Note: the PDK is modified. The flow below ran on ASAP7 with modified .lib files, in which the cells' delays, pin capacitances and power were randomly rescaled. The results are therefore not those of the original ASAP7. The other PDK files (.lef, .gds, wire RC) are unchanged.

## config.mk

```make
export PLATFORM = asap7
export DESIGN_NAME = wb_regfile_flat
export DESIGN_NICKNAME = d
export VERILOG_FILES = /design/src/rtl/wb_regfile_if.sv /design/src/rtl/wb_regfile.sv /design/src/flat_wrapper.sv
export SDC_FILE = /design/constraint.sdc
export NUM_CORES = 2
export LEC_CHECK = 0
export BUFFER_PORTS_ARGS = -buffer_cell BUFx2_ASAP7_75t_R
export CAP_MARGIN = 20
export CORE_AREA = 1.5 1.5 37.3 44.6
export CORNER = WC
export CTS_CLUSTER_DIAMETER = 25
export DETAILED_ROUTE_END_ITERATION = 8
export DIE_AREA = 0 0 38.8 46.1
export MAX_ROUTING_LAYER = M5
export PLACE_DENSITY_LB_ADDON = 0.1
export REMOVE_ABC_BUFFERS = 1
export SYNTH_ARGS = -nofsm -noshare
export SYNTH_HDL_FRONTEND = slang
export SYNTH_SLANG_ARGS = --single-unit
export WC_NLDM_LIB_FILES = /design/modified/asap7sc7p5t_AO_RVT_SS_nldm_211120.lib /design/modified/asap7sc7p5t_INVBUF_RVT_SS_nldm_220122.lib /design/modified/asap7sc7p5t_OA_RVT_SS_nldm_211120.lib /design/modified/asap7sc7p5t_SIMPLE_RVT_SS_nldm_211120.lib /design/modified/asap7sc7p5t_SEQ_RVT_SS_nldm_220123.lib
```

## constraint.sdc

```tcl
# times in ps, capacitances in fF
create_clock -name clock -period 663 [get_ports clock]
set_clock_uncertainty 20 [all_clocks]
set_input_delay 33.15 -clock clock [delete_from_list [all_inputs] [get_ports clock]]
set_output_delay 33.15 -clock clock [all_outputs]
set_load 2 [all_outputs]
```

## src/rtl/wb_regfile_if.sv

```systemverilog
// wb_regfile_if
// Groups the writeback bus (from the MEM/WB register), the decode-stage read
// addresses and all register-file results into one bundle.
//   master : pipeline side, drives writeback/read-address signals and
//            receives read data, forwarding value and write counter
//   slave  : the register file itself
// Signal summary:
//   wb_next_pc   [31:0]  PC+4 of the retiring instruction
//   wb_alu_out   [31:0]  ALU result
//   wb_mem_out   [31:0]  load data
//   wb_write_reg [4:0]   destination register
//   wb_reg_src           1 = load data, 0 = ALU result
//   wb_reg_write         write request
//   wb_jal               jump-and-link
//   rs_addr/rt_addr      read port A/B addresses
//   rs_data/rt_data      read port A/B data
//   wb_data              selected writeback value (for EX forwarding)
//   wb_dest              effective destination
//   wb_we                effective write enable
//   write_count          number of committed writes
interface wb_regfile_if;
  logic [31:0] wb_next_pc;
  logic [31:0] wb_alu_out;
  logic [31:0] wb_mem_out;
  logic [4:0]  wb_write_reg;
  logic        wb_reg_src;
  logic        wb_reg_write;
  logic        wb_jal;
  logic [4:0]  rs_addr;
  logic [4:0]  rt_addr;
  logic [31:0] rs_data;
  logic [31:0] rt_data;
  logic [31:0] wb_data;
  logic [4:0]  wb_dest;
  logic        wb_we;
  logic [31:0] write_count;

  modport master (
    output wb_next_pc, wb_alu_out, wb_mem_out, wb_write_reg,
           wb_reg_src, wb_reg_write, wb_jal, rs_addr, rt_addr,
    input  rs_data, rt_data, wb_data, wb_dest, wb_we, write_count
  );

  modport slave (
    input  wb_next_pc, wb_alu_out, wb_mem_out, wb_write_reg,
           wb_reg_src, wb_reg_write, wb_jal, rs_addr, rt_addr,
    output rs_data, rt_data, wb_data, wb_dest, wb_we, write_count
  );
endinterface

```

## src/rtl/wb_regfile.sv

```systemverilog
// wb_regfile
// Writeback stage plus 31x32 register file with write-through bypass.
// Every cycle is a retire slot: the writeback value is selected, the
// effective destination/enable derived, and the selected value written on
// the next rising clock. Register 0 has no storage and always reads zero.
// Ports:
//   clock  system clock
//   reset  synchronous, active-high; clears array and write counter, forces
//          read data and write enable low while asserted
//   bus    wb_regfile_if.slave, writeback inputs, read addresses and results
module wb_regfile (
  input  logic          clock,
  input  logic          reset,
  wb_regfile_if.slave   bus
);

  logic [31:0] regArray_q [1:31];
  logic [31:0] writeCount_q;
  logic [31:0] writeCount_d;

  logic [31:0] wbData;
  logic [4:0]  wbDest;
  logic        wbWe;

  // Writeback selection: jal links PC+4 into $31, otherwise load or ALU data.
  always_comb begin
    wbData = bus.wb_alu_out;
    wbDest = bus.wb_write_reg;
    if (bus.wb_jal) begin
      wbData = bus.wb_next_pc;
      wbDest = 5'd31;
    end else if (bus.wb_reg_src) begin
      wbData = bus.wb_mem_out;
    end
  end

  // A jal always links even without wb_reg_write; $0 targets and reset
  // cycles are dropped so neither the array nor the counter move.
  always_comb begin
    wbWe = (bus.wb_reg_write | bus.wb_jal) & (wbDest != 5'd0) & ~reset;
  end

  // Counter wraps naturally through 32-bit overflow.
  always_comb begin
    writeCount_d = writeCount_q;
    if (wbWe) begin
      writeCount_d = writeCount_q + 32'd1;
    end
  end

  always_ff @(posedge clock) begin
    if (reset) begin
      for (int i = 1; i < 32; i++) begin
        regArray_q[i] <= 32'h0;
      end
      writeCount_q <= 32'h0;
    end else begin
      if (wbWe) begin
        regArray_q[wbDest] <= wbData;
      end
      writeCount_q <= writeCount_d;
    end
  end

  // Read port A. The bypass lets decode see a value retiring this same cycle.
  always_comb begin
    bus.rs_data = 32'h0;
    if (!reset && bus.rs_addr != 5'd0) begin
      if (wbWe && bus.rs_addr == wbDest) begin
        bus.rs_data = wbData;
      end else begin
        bus.rs_data = regArray_q[bus.rs_addr];
      end
    end
  end

  // Read port B, identical to port A so equal addresses give equal data.
  always_comb begin
    bus.rt_data = 32'h0;
    if (!reset && bus.rt_addr != 5'd0) begin
      if (wbWe && bus.rt_addr == wbDest) begin
        bus.rt_data = wbData;
      end else begin
        bus.rt_data = regArray_q[bus.rt_addr];
      end
    end
  end

  assign bus.wb_data     = wbData;
  assign bus.wb_dest     = wbDest;
  assign bus.wb_we       = wbWe;
  assign bus.write_count = writeCount_q;

endmodule

```

## src/flat_wrapper.sv

```systemverilog
// flat-port wrapper written by rule: the top's interface ports become plain ports
module wb_regfile_flat 
  (clock, reset, bus_wb_next_pc, bus_wb_alu_out, bus_wb_mem_out, bus_wb_write_reg, bus_wb_reg_src, bus_wb_reg_write, bus_wb_jal, bus_rs_addr, bus_rt_addr, bus_rs_data, bus_rt_data, bus_wb_data, bus_wb_dest, bus_wb_we, bus_write_count);
  wb_regfile_if bus_i ();
  input  logic clock;
  input  logic reset;
  input wire logic [$bits(bus_i.wb_next_pc)-1:0] bus_wb_next_pc;
  input wire logic [$bits(bus_i.wb_alu_out)-1:0] bus_wb_alu_out;
  input wire logic [$bits(bus_i.wb_mem_out)-1:0] bus_wb_mem_out;
  input wire logic [$bits(bus_i.wb_write_reg)-1:0] bus_wb_write_reg;
  input wire logic [$bits(bus_i.wb_reg_src)-1:0] bus_wb_reg_src;
  input wire logic [$bits(bus_i.wb_reg_write)-1:0] bus_wb_reg_write;
  input wire logic [$bits(bus_i.wb_jal)-1:0] bus_wb_jal;
  input wire logic [$bits(bus_i.rs_addr)-1:0] bus_rs_addr;
  input wire logic [$bits(bus_i.rt_addr)-1:0] bus_rt_addr;
  output wire logic [$bits(bus_i.rs_data)-1:0] bus_rs_data;
  output wire logic [$bits(bus_i.rt_data)-1:0] bus_rt_data;
  output wire logic [$bits(bus_i.wb_data)-1:0] bus_wb_data;
  output wire logic [$bits(bus_i.wb_dest)-1:0] bus_wb_dest;
  output wire logic [$bits(bus_i.wb_we)-1:0] bus_wb_we;
  output wire logic [$bits(bus_i.write_count)-1:0] bus_write_count;
  assign bus_i.wb_next_pc = bus_wb_next_pc;
  assign bus_i.wb_alu_out = bus_wb_alu_out;
  assign bus_i.wb_mem_out = bus_wb_mem_out;
  assign bus_i.wb_write_reg = bus_wb_write_reg;
  assign bus_i.wb_reg_src = bus_wb_reg_src;
  assign bus_i.wb_reg_write = bus_wb_reg_write;
  assign bus_i.wb_jal = bus_wb_jal;
  assign bus_i.rs_addr = bus_rs_addr;
  assign bus_i.rt_addr = bus_rt_addr;
  assign bus_rs_data = bus_i.rs_data;
  assign bus_rt_data = bus_i.rt_data;
  assign bus_wb_data = bus_i.wb_data;
  assign bus_wb_dest = bus_i.wb_dest;
  assign bus_wb_we = bus_i.wb_we;
  assign bus_write_count = bus_i.write_count;
  wb_regfile u_core (.clock(clock), .reset(reset), .bus(bus_i));
endmodule
```

## asap7_excerpts/config.mk

```make
# Excerpt of asap7/config.mk
# The design's config.mk overrides what is set with ?=.
export DONT_USE_CELLS          = *x1p*_ASAP7* *xp*_ASAP7*
export DONT_USE_CELLS          += SDF* ICG*
export MIN_ROUTING_LAYER       ?= M2
export MIN_CLK_ROUTING_LAYER   ?= M4
export MAX_ROUTING_LAYER       ?= M7
```

## asap7_excerpts/tech.lef

```lef
# Excerpt of asap7/lef/asap7_tech_1x_201209.lef
LAYER M1
  TYPE ROUTING ;
  DIRECTION VERTICAL ;
  PITCH 0.036 ;
  WIDTH 0.018 ;
END M1
LAYER M2
  TYPE ROUTING ;
  DIRECTION HORIZONTAL ;
  WIDTH 0.018 ;
  PITCH 0.045 0.036 ;
END M2
LAYER M3
  TYPE ROUTING ;
  DIRECTION VERTICAL ;
  PITCH 0.036 ;
  WIDTH 0.018 ;
END M3
LAYER M4
  TYPE ROUTING ;
  DIRECTION HORIZONTAL ;
  PITCH 0.048 ;
  WIDTH 0.024 ;
END M4
LAYER M5
  TYPE ROUTING ;
  DIRECTION VERTICAL ;
  PITCH 0.048 ;
  WIDTH 0.024 ;
END M5
LAYER M6
  TYPE ROUTING ;
  DIRECTION HORIZONTAL ;
  PITCH 0.064 ;
  WIDTH 0.032 ;
END M6
LAYER M7
  TYPE ROUTING ;
  DIRECTION VERTICAL ;
  PITCH 0.064 ;
  WIDTH 0.032 ;
  TYPE ROUTING ;
  DIRECTION VERTICAL ;
END M7
# Excerpt of asap7/lef/asap7sc7p5t_28_R_1x_220121a.lef
SITE asap7sc7p5t
  CLASS CORE ;
  SIZE 0.054 BY 0.270 ;
END asap7sc7p5t
```

## asap7_excerpts/setRC.tcl

```tcl
# Excerpt of asap7/setRC.tcl
# kohm/um and fF/um, for estimates until the routed wires are extracted.
set_layer_rc -layer M2 -resistance 4.62311E-02 -capacitance 1.84542E-01
set_layer_rc -layer M3 -resistance 3.63251E-02 -capacitance 1.53955E-01
set_layer_rc -layer M4 -resistance 2.03083E-02 -capacitance 1.89434E-01
set_layer_rc -layer M5 -resistance 1.93005E-02 -capacitance 1.71593E-01
set_layer_rc -layer M6 -resistance 1.18619E-02 -capacitance 1.76146E-01
set_layer_rc -layer M7 -resistance 1.25311E-02 -capacitance 1.47030E-01
set_wire_rc -signal -resistance 3.23151E-02 -capacitance 1.73323E-01
set_wire_rc -clock -resistance 5.13971E-02 -capacitance 1.44549E-01
```

## asap7_excerpts/modified/cells.lib

```liberty
/* modified .lib (not the original values) */
/* An excerpt, not the whole library; the values are the modified ones that the flow read. It holds,
   for a selection of cell families, the type with the most total area after synthesis. Some cells
   of the worst setup path after layout are included. Delay tables are given for some arcs of that
   path, cut to the rows and columns near its slews and loads. Where several tables fit an arc's
   edges, the slowest sets its delay; tables that set no delay on this path are left out. Further
   tables are examples, with their first few index points only. Units and nominal conditions, the
   same in each file, are given once. Other cells, attributes and tables are omitted. */
/* /design/modified/asap7sc7p5t_AO_RVT_SS_nldm_211120.lib (modified) */
library (asap7sc7p5t_AO_RVT_SS_nldm_211120) {
  delay_model : table_lookup;
  capacitive_load_unit (1,ff);
  leakage_power_unit : "1pW";
  time_unit : "1ps";
  voltage_unit : "1V";
  nom_voltage : 0.63;
  lu_table_template (delay_template_7x7_x1) {
    variable_1 : input_net_transition;
    variable_2 : total_output_net_capacitance;
  }
  cell (AO21x1_ASAP7_75t_R) {
    area : 0.08748;
    leakage_power () {
      value : 1228.59;
    }
    pin (Y) {
      direction : output;
      function : "(A1 * A2) + (B)";
    }
    pin (A1) {
      direction : input;
      capacitance : 0.535086;
    }
    pin (A2) {
      direction : input;
      capacitance : 0.549382;
    }
    pin (B) {
      direction : input;
      capacitance : 0.550307;
    }
  }
  cell (AO32x1_ASAP7_75t_R) {
    area : 0.11664;
    pin (Y) {
      direction : output;
      function : "(A1 * A2 * A3) + (B1 * B2)";
      timing () {
        related_pin : "A3";
        timing_sense : positive_unate;
        timing_type : combinational;
        when : "(A1 * A2 * B1 * !B2)";
        cell_fall (delay_template_7x7_x1) {
          index_1 ("5, 10, 20");
          index_2 ("0.72, 1.44");
          values ( \
            "23.5818, 26.3942", \
            "24.3514, 27.163", \
            "25.6942, 28.4986" \
          );
        }
      }
    }
    pin (A1) {
      direction : input;
      capacitance : 0.485657;
    }
    pin (A2) {
      direction : input;
      capacitance : 0.398168;
    }
    pin (A3) {
      direction : input;
      capacitance : 0.4484;
    }
    pin (B1) {
      direction : input;
      capacitance : 0.432008;
    }
    pin (B2) {
      direction : input;
      capacitance : 0.388018;
    }
  }
}
/* /design/modified/asap7sc7p5t_INVBUF_RVT_SS_nldm_220122.lib (modified) */
library (asap7sc7p5t_INVBUF_RVT_SS_nldm_211120) {
  lu_table_template (delay_template_7x7_x1) {
    variable_1 : input_net_transition;
    variable_2 : total_output_net_capacitance;
  }
  cell (BUFx2_ASAP7_75t_R) {
    area : 0.0729;
    leakage_power () {
      value : 1980.2;
    }
    pin (Y) {
      direction : output;
      function : "A";
    }
    pin (A) {
      direction : input;
      capacitance : 0.45585;
    }
  }
  cell (BUFx6f_ASAP7_75t_R) {
    area : 0.1458;
    pin (Y) {
      direction : output;
      function : "A";
      timing () {
        related_pin : "A";
        timing_sense : positive_unate;
        timing_type : combinational;
        cell_rise (delay_template_7x7_x1) {
          index_1 ("80, 160");
          index_2 ("11.52, 23.04, 46.08, 92.16");
          values ( \
            "36.9219, 45.8426, 63.3555, 98.0882", \
            "46.4533, 55.4022, 72.8791, 107.585" \
          );
        }
      }
    }
    pin (A) {
      direction : input;
      capacitance : 1.00732;
    }
  }
  cell (INVx1_ASAP7_75t_R) {
    area : 0.04374;
    leakage_power () {
      value : 459.653;
    }
    pin (Y) {
      direction : output;
      function : "!A";
    }
    pin (A) {
      direction : input;
      capacitance : 0.457225;
    }
  }
  cell (INVx3_ASAP7_75t_R) {
    area : 0.0729;
    pin (Y) {
      direction : output;
      function : "!A";
      timing () {
        related_pin : "A";
        timing_sense : negative_unate;
        timing_type : combinational;
        cell_rise (delay_template_7x7_x1) {
          index_1 ("160, 320");
          index_2 ("23.04, 46.08");
          values ( \
            "65.4098, 94.6643", \
            "88.9171, 128.967" \
          );
        }
      }
    }
    pin (A) {
      direction : input;
      capacitance : 1.29731;
    }
  }
}
/* /design/modified/asap7sc7p5t_OA_RVT_SS_nldm_211120.lib (modified) */
library (asap7sc7p5t_OA_RVT_SS_nldm_211120) {
  lu_table_template (delay_template_7x7_x1) {
    variable_1 : input_net_transition;
    variable_2 : total_output_net_capacitance;
  }
  power_lut_template (power_template_7x7_x1) {
    variable_1 : input_transition_time;
    variable_2 : total_output_net_capacitance;
  }
  cell (OA211x2_ASAP7_75t_R) {
    area : 0.11664;
    pin (Y) {
      direction : output;
      function : "(A1 * B * C) + (A2 * B * C)";
      timing () {
        related_pin : "C";
        timing_sense : positive_unate;
        timing_type : combinational;
        when : "(A1 * A2 * B)";
        cell_fall (delay_template_7x7_x1) {
          index_1 ("10, 20");
          index_2 ("1.44, 2.88");
          values ( \
            "51.7692, 57.4855", \
            "54.8328, 60.5586" \
          );
        }
      }
    }
    pin (A1) {
      direction : input;
      capacitance : 0.488719;
    }
    pin (A2) {
      direction : input;
      capacitance : 0.519915;
    }
    pin (B) {
      direction : input;
      capacitance : 0.394137;
    }
    pin (C) {
      direction : input;
      capacitance : 0.405168;
    }
  }
  cell (OAI21x1_ASAP7_75t_R) {
    area : 0.11664;
    leakage_power () {
      value : 1145.53;
    }
    pin (Y) {
      direction : output;
      function : "(!A1 * !A2) + (!B)";
      internal_power () {
        related_pin : "B";
        when : "(!A1 * A2)";
        rise_power (power_template_7x7_x1) {
          index_1 ("5, 10");
          index_2 ("0.72, 1.44");
          values ( \
            "0.304566, 0.308377", \
            "0.299153, 0.302955" \
          );
        }
      }
    }
    pin (A1) {
      direction : input;
      capacitance : 1.1105;
    }
    pin (A2) {
      direction : input;
      capacitance : 0.944316;
    }
    pin (B) {
      direction : input;
      capacitance : 1.26096;
    }
  }
}
/* /design/modified/asap7sc7p5t_SIMPLE_RVT_SS_nldm_211120.lib (modified) */
library (asap7sc7p5t_SIMPLE_RVT_SS_nldm_211120) {
  lu_table_template (delay_template_7x7_x1) {
    variable_1 : input_net_transition;
    variable_2 : total_output_net_capacitance;
  }
  power_lut_template (power_template_7x7_x1) {
    variable_1 : input_transition_time;
    variable_2 : total_output_net_capacitance;
  }
  cell (AND2x2_ASAP7_75t_R) {
    area : 0.08748;
    leakage_power () {
      value : 1490.58;
    }
    pin (Y) {
      direction : output;
      function : "(A * B)";
      timing () {
        related_pin : "A";
        timing_sense : positive_unate;
        timing_type : combinational;
        cell_rise (delay_template_7x7_x1) {
          index_1 ("5, 10, 20");
          index_2 ("1.44, 2.88");
          values ( \
            "23.7985, 28.5704", \
            "24.9978, 29.7673", \
            "27.201, 31.9556" \
          );
        }
      }
    }
    pin (A) {
      direction : input;
      capacitance : 0.425121;
    }
    pin (B) {
      direction : input;
      capacitance : 0.465869;
    }
  }
  cell (NAND2x1_ASAP7_75t_R) {
    area : 0.08748;
    leakage_power () {
      value : 968.905;
    }
    pin (Y) {
      direction : output;
      function : "(!A) + (!B)";
      timing () {
        related_pin : "B";
        timing_sense : negative_unate;
        timing_type : combinational;
        cell_fall (delay_template_7x7_x1) {
          index_1 ("40, 80");
          index_2 ("0.72, 1.44");
          values ( \
            "12.1593, 15.6357", \
            "15.5648, 20.3335" \
          );
        }
      }
    }
    pin (A) {
      direction : input;
      capacitance : 0.906401;
    }
    pin (B) {
      direction : input;
      capacitance : 0.905955;
    }
  }
  cell (NOR2x1_ASAP7_75t_R) {
    area : 0.08748;
    leakage_power () {
      value : 703.316;
    }
    pin (Y) {
      direction : output;
      function : "(!A * !B)";
      timing () {
        related_pin : "A";
        timing_sense : negative_unate;
        timing_type : combinational;
        cell_rise (delay_template_7x7_x1) {
          index_1 ("5, 10");
          index_2 ("0.72, 1.44, 2.88");
          values ( \
            "11.5741, 15.4337, 23.0686", \
            "12.9287, 16.817, 24.4833" \
          );
        }
      }
    }
    pin (A) {
      direction : input;
      capacitance : 0.846185;
    }
    pin (B) {
      direction : input;
      capacitance : 0.860089;
    }
  }
  cell (OR3x1_ASAP7_75t_R) {
    area : 0.08748;
    leakage_power () {
      value : 1165.69;
    }
    pin (Y) {
      direction : output;
      function : "(A) + (B) + (C)";
      internal_power () {
        related_pin : "C";
        rise_power (power_template_7x7_x1) {
          index_1 ("5, 10, 20");
          index_2 ("0.72, 1.44, 2.88");
          values ( \
            "0.0740231, 0.0766782, 0.0787724", \
            "0.0725436, 0.0751994, 0.0774346", \
            "0.0689151, 0.0711506, 0.0735071" \
          );
        }
      }
    }
    pin (A) {
      direction : input;
      capacitance : 0.576638;
    }
    pin (B) {
      direction : input;
      capacitance : 0.536448;
    }
    pin (C) {
      direction : input;
      capacitance : 0.536995;
    }
  }
  cell (OR4x1_ASAP7_75t_R) {
    area : 0.10206;
    pin (Y) {
      direction : output;
      function : "(A) + (B) + (C) + (D)";
      timing () {
        related_pin : "A";
        timing_sense : positive_unate;
        timing_type : combinational;
        cell_fall (delay_template_7x7_x1) {
          index_1 ("10, 20, 40");
          index_2 ("1.44, 2.88, 5.76");
          values ( \
            "36.4683, 42.9311, 53.6223", \
            "37.5512, 44.0192, 54.7382", \
            "40.6611, 47.1164, 57.8189" \
          );
        }
      }
    }
    pin (A) {
      direction : input;
      capacitance : 0.581687;
    }
    pin (B) {
      direction : input;
      capacitance : 0.535374;
    }
    pin (C) {
      direction : input;
      capacitance : 0.531146;
    }
    pin (D) {
      direction : input;
      capacitance : 0.551193;
    }
  }
  cell (XNOR2x1_ASAP7_75t_R) {
    area : 0.17496;
    leakage_power () {
      value : 2193.6;
    }
    pin (Y) {
      direction : output;
      function : "(A * B) + (!A * !B)";
      timing () {
        related_pin : "A";
        timing_sense : positive_unate;
        timing_type : combinational;
        when : "B";
        cell_rise (delay_template_7x7_x1) {
          index_1 ("5, 10");
          index_2 ("0.72, 1.44, 2.88");
          values ( \
            "25.4999, 28.5725, 33.6086", \
            "26.7962, 29.7974, 35.0179" \
          );
        }
      }
    }
    pin (A) {
      direction : input;
      capacitance : 1.11448;
    }
    pin (B) {
      direction : input;
      capacitance : 1.12154;
    }
  }
}
/* /design/modified/asap7sc7p5t_SEQ_RVT_SS_nldm_220123.lib (modified) */
library (asap7sc7p5t_SEQ_RVT_SS_nldm_220123) {
  lu_table_template (delay_template_7x7) {
    variable_1 : input_net_transition;
    variable_2 : total_output_net_capacitance;
  }
  power_lut_template (passive_power_template_7x1) {
    variable_1 : input_transition_time;
  }
  cell (DFFHQNx1_ASAP7_75t_R) {
    area : 0.2916;
    leakage_power () {
      value : 2109.32;
    }
    pin (QN) {
      direction : output;
      function : "IQN";
      timing () {
        related_pin : "CLK";
        timing_sense : non_unate;
        timing_type : rising_edge;
        cell_rise (delay_template_7x7) {
          index_1 ("5, 10, 20");
          index_2 ("0.72, 1.44");
          values ( \
            "41.3361, 45.9208", \
            "42.4203, 47.0019", \
            "44.6284, 49.2071" \
          );
        }
      }
    }
    pin (CLK) {
      direction : input;
      capacitance : 0.535966;
      internal_power () {
        when : "(!D * !QN)";
        fall_power (passive_power_template_7x1) {
          index_1 ("5, 10, 20");
          values ( \
            "0.437763, 0.435723, 0.431749" \
          );
        }
      }
    }
    pin (D) {
      direction : input;
      capacitance : 0.629671;
    }
    ff (IQN,IQNN) {
      clocked_on : "CLK";
      next_state : "!D";
    }
  }
}
```

The following results are with the modified .lib, not the original.
Word-level counts from Yosys, hierarchy flattened

Memory sizes are Yosys's and may differ from the RTL's.
Cells that the tools add are included.

Add/sub/neg operators: 1
Multiply operators: 0
Divide/modulo/power cells: 0
$lt $le $gt $ge: 0
Equality and inequality tests: 2
Shift-type cells: 0
Multiplexer cells: 15
Bitwise gates (word level): 4
Reductions and logical operators: 9

Operator list:

| cell                                          | count |
|---|---|
| two-way mux 32 bit                            | 7 |
| adder 32 x 1 -> 32 bit, second input constant | 1 |
| OR reduction 32 bit                           | 1 |
| nonzero test 5 bit                            | 3 |
| == test 5 bit                                 | 2 |
| two-way mux 5 bit                             | 2 |
| two-way mux 1 bit                             | 6 |
| logical AND 1 bit                             | 4 |
| bitwise AND 1 bit                             | 2 |
| logical NOT 1 bit                             | 1 |
| NOT 1 bit                                     | 1 |
| bitwise OR 1 bit                              | 1 |

Flip-flop bits (word level): 32
Bits in latches: 0
Bits in writable memories: 992
Bits in read-only memories: 0
Input bits: 116
Logic and storage cells: 33
Memories kept: 1

Memory list:

| name              | depth | width | read ports | clocked after Yosys merged registers in | write ports | line             | source |
|---|---|---|---|---|---|---|---|
| u_core.regArray_q | 31    | 32    | 2          | 0                                       | 31          | wb_regfile.sv:17 | `logic [31:0] regArray_q [1:31];` |

Longest topological paths before layout

Depth after elaboration: 9
Depth in mapped cells: 11
Depth with buffers taken out: 8

Worst setup path after synthesis

No wires, ideal clock.

Path type: in2out
From: in bus_wb_write_reg[1]
To: out bus_rs_data[30]
Data arrival time: 295.8 ps
Required time: 609.8 ps
Path slack: 314.1 ps
Stages on the path: 9
Buffers on the path: 4
Path through: BUFx3 -> NOR2x1 -> XNOR2x2 -> OR3x1 -> OA21x2 -> BUFx6f -> BUFx3 -> AO32x1 -> BUFx2

Longest elaborated chain between the ends: 7
Elaborated cells between the ends (all ways): 8

RTL lines:

| element                         | line               | source |
|---|---|---|
| start, declared                 | flat_wrapper.sv:10 | `input wire logic [$bits(bus_i.wb_write_reg)-1:0] bus_wb_write_reg;` |
| two-way mux 5 bit *             | wb_regfile.sv:29   | `if (bus.wb_jal) begin` |
| nonzero test 5 bit              | wb_regfile.sv:40   | `wbWe = (bus.wb_reg_write \| bus.wb_jal) & (wbDest != 5'd0) & ~reset;` |
| bitwise AND 1 bit (2 in series) | wb_regfile.sv:40   |  |
| logical AND 1 bit *             | wb_regfile.sv:69   | `if (wbWe && bus.rs_addr == wbDest) begin` |
| two-way mux 32 bit *            | wb_regfile.sv:69   |  |
| two-way mux 32 bit *            | wb_regfile.sv:68   | `if (!reset && bus.rs_addr != 5'd0) begin` |
| end, declared                   | flat_wrapper.sv:16 | `output wire logic [$bits(bus_i.rs_data)-1:0] bus_rs_data;` |

Mark *: on every way between the ends. The rest lies on a longest branch, timed or not.

Final worst setup path

From: in bus_rt_addr[1]
To: out bus_rt_data[25]

Longest elaborated chain between the ends: 4
Elaborated cells between the ends (all ways): 7

RTL lines:

| element                                                                           | line               | source |
|---|---|---|
| start, declared                                                                   | flat_wrapper.sv:15 | `input wire logic [$bits(bus_i.rt_addr)-1:0] bus_rt_addr;` |
| parallel branches: the longest is 3 deep, another holds memory read (31 x 32 bit) | -                  |  |
| two-way mux 32 bit *                                                              | wb_regfile.sv:80   | `if (!reset && bus.rt_addr != 5'd0) begin` |
| end, declared                                                                     | flat_wrapper.sv:17 | `output wire logic [$bits(bus_i.rt_data)-1:0] bus_rt_data;` |

Mark *: on every way between the ends.

Cells and area after synthesis, for the excerpt's cell types

Cells by type:

| cell type        | count | area (µm²) |
|---|---|---|
| DFFHQNx1         | 1024  | 298.598 |
| OAI21x1          | 1060  | 123.638 |
| OR3x1            | 1093  | 95.616 |
| OA211x2          | 637   | 74.300 |
| NAND2x1          | 793   | 69.372 |
| BUFx2            | 775   | 56.498 |
| AO21x1           | 338   | 29.568 |
| INVx1            | 588   | 25.719 |
| AND2x2           | 234   | 20.470 |
| OR4x1            | 110   | 11.227 |
| AO32x1           | 60    | 6.998 |
| NOR2x1           | 63    | 5.511 |
| XNOR2x1          | 14    | 2.449 |
| BUFx6f           | 7     | 1.021 |
| INVx3            | 2     | 0.146 |
| other types (31) | 680   | 78.994 |
| total            | 7478  | 900.125 |

Slew, load and delay along the final worst setup path

With extracted wires. A load is pins plus wire; the timer also models wire resistance, so a delay can differ from the table's value at that load.

Path type: in2out
Input arrival: 33.2 ps

Arc by arc:

| cell type | pins    | edge in and out | wire delay to the input (ps) | slew at the input (ps) | load capacitance (fF) | arc delay (ps) |
|---|---|---|---|---|---|---|
| BUFx8     | A to Y  | fall to fall    | 0.1                          | 0.4                    | 53.73                 | 30.4 |
| INVx3     | A to Y  | fall to rise    | 50.5                         | 164.5                  | 30.06                 | 65.8 |
| BUFx6f    | A to Y  | rise to rise    | 19.7                         | 125.5                  | 37.79                 | 45.0 |
| BUFx3     | A to Y  | rise to rise    | 32.0                         | 121.8                  | 15.49                 | 54.2 |
| NAND2x1   | B to Y  | rise to fall    | 8.4                          | 66.5                   | 0.49                  | 13.0 |
| OA211x2   | C to Y  | fall to fall    | 0.0                          | 14.6                   | 0.68                  | 50.1 |
| OR4x1     | A to Y  | fall to fall    | 0.0                          | 21.0                   | 1.85                  | 39.4 |
| OA21x2    | A2 to Y | fall to fall    | 0.4                          | 22.4                   | 0.85                  | 35.3 |
| AO32x1    | A3 to Y | fall to fall    | 0.1                          | 15.3                   | 0.65                  | 24.8 |
| BUFx2     | A to Y  | fall to fall    | 0.1                          | 9.5                    | 2.17                  | 21.9 |

Data arrival time: 524.9 ps
Required time: 609.9 ps
Path slack: 85.0 ps

The following results are with the modified .lib, not the original.
==> metrics.md <==
| Metric | Value |
|---|---|
| Post-DP HPWL | 19100 um |
| Placement-stage cell area | 887 um^2 |
| Sw power | 0.975 mW |
| Nets | 7263 |
| Wirelength per Cell | 4.12 um |
| Measured slew at the worst slew-check pin | 332 ps |
| Placer Congestion | 0.707 |
| Synthesized instance count | 7478 |
| Crit path time final | 578 ps |
| Worst Reg-to-Reg Cells | 6 |
| Final Max Slew Viols | 21 |
| Grt ovf | 0 |
| Headroom to the max-slew limit | -3.87% |
| Status | finished, violations left |
| WHS | 15.8 ps |
| Mapped Area | 900 um^2 |
| Global-route wire length before repair | 42800 um |
| Initial Util | 58.7% |
| Leakage | 9510 nW |
| Combinational share of power | 15.7% |
| Switching share of power | 29.2% |
| Share of cells above drive strength 1 | 24.5% |
| Final Hold Vio Count | 0 |
| DR DRC count | 0 |
| TritonCTS Buffers | 69 |
| Syn Area/Cell | 0.120 um^2 |
| Period utilization | 87.2% |
| RSZ-0062 raised after global routing | no |
| Die width | 38.8 um |
| Die Ht | 46.1 um |
| Most used DFF post-synth | DFFHQNx1 |
| Core Area | 1530 um^2 |
| Max-cap violations | 0 |
| Seq pwr share | 43.4% |
| Seq cells post-synth | 1024 |
| Cell with the most instances after synthesis | OR3x1 |
| CP Max Fanout | 44 |
| Via-to-Cell Ratio | 10.0 |
| First DRT Iteration DRCs | 2545 |
| Synth warn | 2 |
| Multi-input logic area | 508 um^2 |
| Clock power share | 40.9% |
| Clk sinks | 1024 |
| Top cells by area, synth | DFFHQNx1 (33%), OAI21x1 (14%), OR3x1 (11%) |
| Final setup fails | 0 |
| DIE AREA | 1790 um^2 |
| Row cnt | 159 |
| Drt pass-1 iters | 7 |
| Largest net degree at the start of global routing | 116 |
| Register area | 299 um^2 |
| Clk pin slew, worst setup/hold paths | 22 ps |
| # port buffers | 249 |
| Antenna Violating Nets Remaining | 0 |
| Worst-Skew Late Latency | 86 ps |
| Vias in the first global route | 61900 |
| Area growth from synthesis to layout | 3.01% |
| Post-route cell area | 927 um^2 |
| Largest area contributor in the netlist | DFFHQNx1 |
| Tot GR Track Use | 26.0% |
| Failing checks | slew limit |
| Filler cell count | 8287 |
| HP Class | in -> reg |
| Vias | 76200 |
| Internal cell power | 2.35 mW |
| CTS tree | done |
| Worst IR Drop VDD | 1850 uV |
| CTS max path bufs | 3 |
| Post-synthesis cell type count | 46 |
| Worst setup path category | in -> out |
| Total Wirelength | 31300 um |
| Seq/Total Area, Yosys | 33.2% |
| Crit end category | output port |
| Post-synth top cells | OR3x1 (1093), OAI21x1 (1060), DFFHQNx1 (1024) |
| Worst EP arrival | 525 ps |
| Startpoint Class | input port |
| Postcts setup bufs | 0 |
| Post-synth top area share | 33.2% |
| R2r setup slk | 273 ps |
| H-tree levels | 3 |
| Power density over cell area | 3600 nW/um^2 |
| FFs w/ async S/R, synth | 0% |
| Crit path required time | 610 ps |
| # IOs | 250 |
| Hold Crit Depth | 5 |
| Inserted Diodes | 0 |
| Max Clk Rate | 1730 MHz |
| Root Buffer Master | BUFx16f |
## power groups by stage
| stage | Sequential [mW] | Clock [mW] | Combinational (mW) |
|---|---|---|---|
| 2_1_floorplan | 1.48 | 0 | 0.307 |
| 3_3_place_gp | 1.49 | 0 | 0.503 |
| 3_5_place_dp | 1.49 | 0 | 0.505 |
| 4_1_cts | 1.45 | 1.35 | 0.507 |
| 5_1_grt | 1.45 | 1.40 | 0.531 |
| 6_report | 1.45 | 1.36 | 0.524 |
## kinds of logic after synthesis
logic type,count (synthesis),synth area share (%)
xor+xnor,25,0.468
simple gates,2523,25.0
compound gates,2420,31.0
flops,1024,33.2
buf+inv,1486,10.4
## metrics by stage
step	std cells	worst slack, ps	TNS (ps)	total power [mW]	util, %
after floorplan	6587	-93.5	-2693	1.79	-
after global placement	7465	116	0	1.99	57.8
after detailed placement	7465	113	0	1.99	57.8
after CTS	7597	112	0	3.31	60.4
after global routing	7598	90.5	0	3.38	60.4
final	7598	85.0	0	3.34	60.4
## final cells by class
type,count,area share [%]
repair buffers,489,4.72
inverters,595,2.83
clock inverters,23,0.385
multi-input cells,4968,54.8
well taps,398,1.25
clock buffers,101,3.81
flip-flops and latches,1024,32.2
## final timing paths
path,start,end
worst min register to register,u_core.regArray_q[4][20],u_core.regArray_q[4][20]
worst max-delay path,bus_rt_addr[1],bus_rt_data[25]
worst min-delay path,bus_wb_next_pc[7],u_core.regArray_q[13][7]
worst max register to register,u_core.bus.write_count[2],u_core.bus.write_count[28]
## state kept, by name, indices dropped and copies added (netlist names)
register / cells
u_core.regArray_q: 992
u_core.bus.write_count: 32
## per-layer routing
layer / vias to the layer above / GRT usage [%] / part of all wire [%] / wire (um)
M1: 25400 / - / - / -
M2: 42200 / 46.5 / 32 / 10000
M3: 8035 / 40.9 / 48 / 15000
M4: 592 / 7.18 / 18 / 5720
M5: 0 / 2.61 / 2.0 / 614
M6: 0 / - / 0 / 0
M7: - / - / 0 / 0
## layout by cell type (no fill, tap or decap), types with 9 or more instances in the layout
master / count
AOI221x1: 22
OA21x2: 84
BUFx2: 251
AND4x1: 21
AND2x2: 234
BUFx16f: 9
NOR2x1: 63
AND3x1: 50
XNOR2x1: 14
DFFHQNx1: 1024
BUFx3: 174
BUFx6f: 68
AOI21x1: 26
XNOR2x2: 11
BUFx10: 20
AO221x1: 81
BUFx24: 64
OA211x2: 637
OAI21x1: 1060
INVx1: 587
OA33x2: 11
OR3x1: 1093
AO33x2: 26
INVx4: 15
OR2x2: 110
AOI22x1: 46
AO21x1: 338
AO32x1: 60
OR5x1: 18
OR4x1: 110
AO22x1: 16
NAND2x1: 793
## worst max-delay path: stages
cell     delay [ps]
BUFx8            30
INVx3            66
BUFx6f           45
BUFx3            54
NAND2x1          13
OA211x2          50
OR4x1            39
OA21x2           35
AO32x1           25
BUFx2            22
## repair_timing
item                                   in CTS  in global routing
endpoints found under the hold margin      53                  0
gates resized for setup                     0                  0
hold buffers                                8                  0
(Power assumes the default switching activity.)
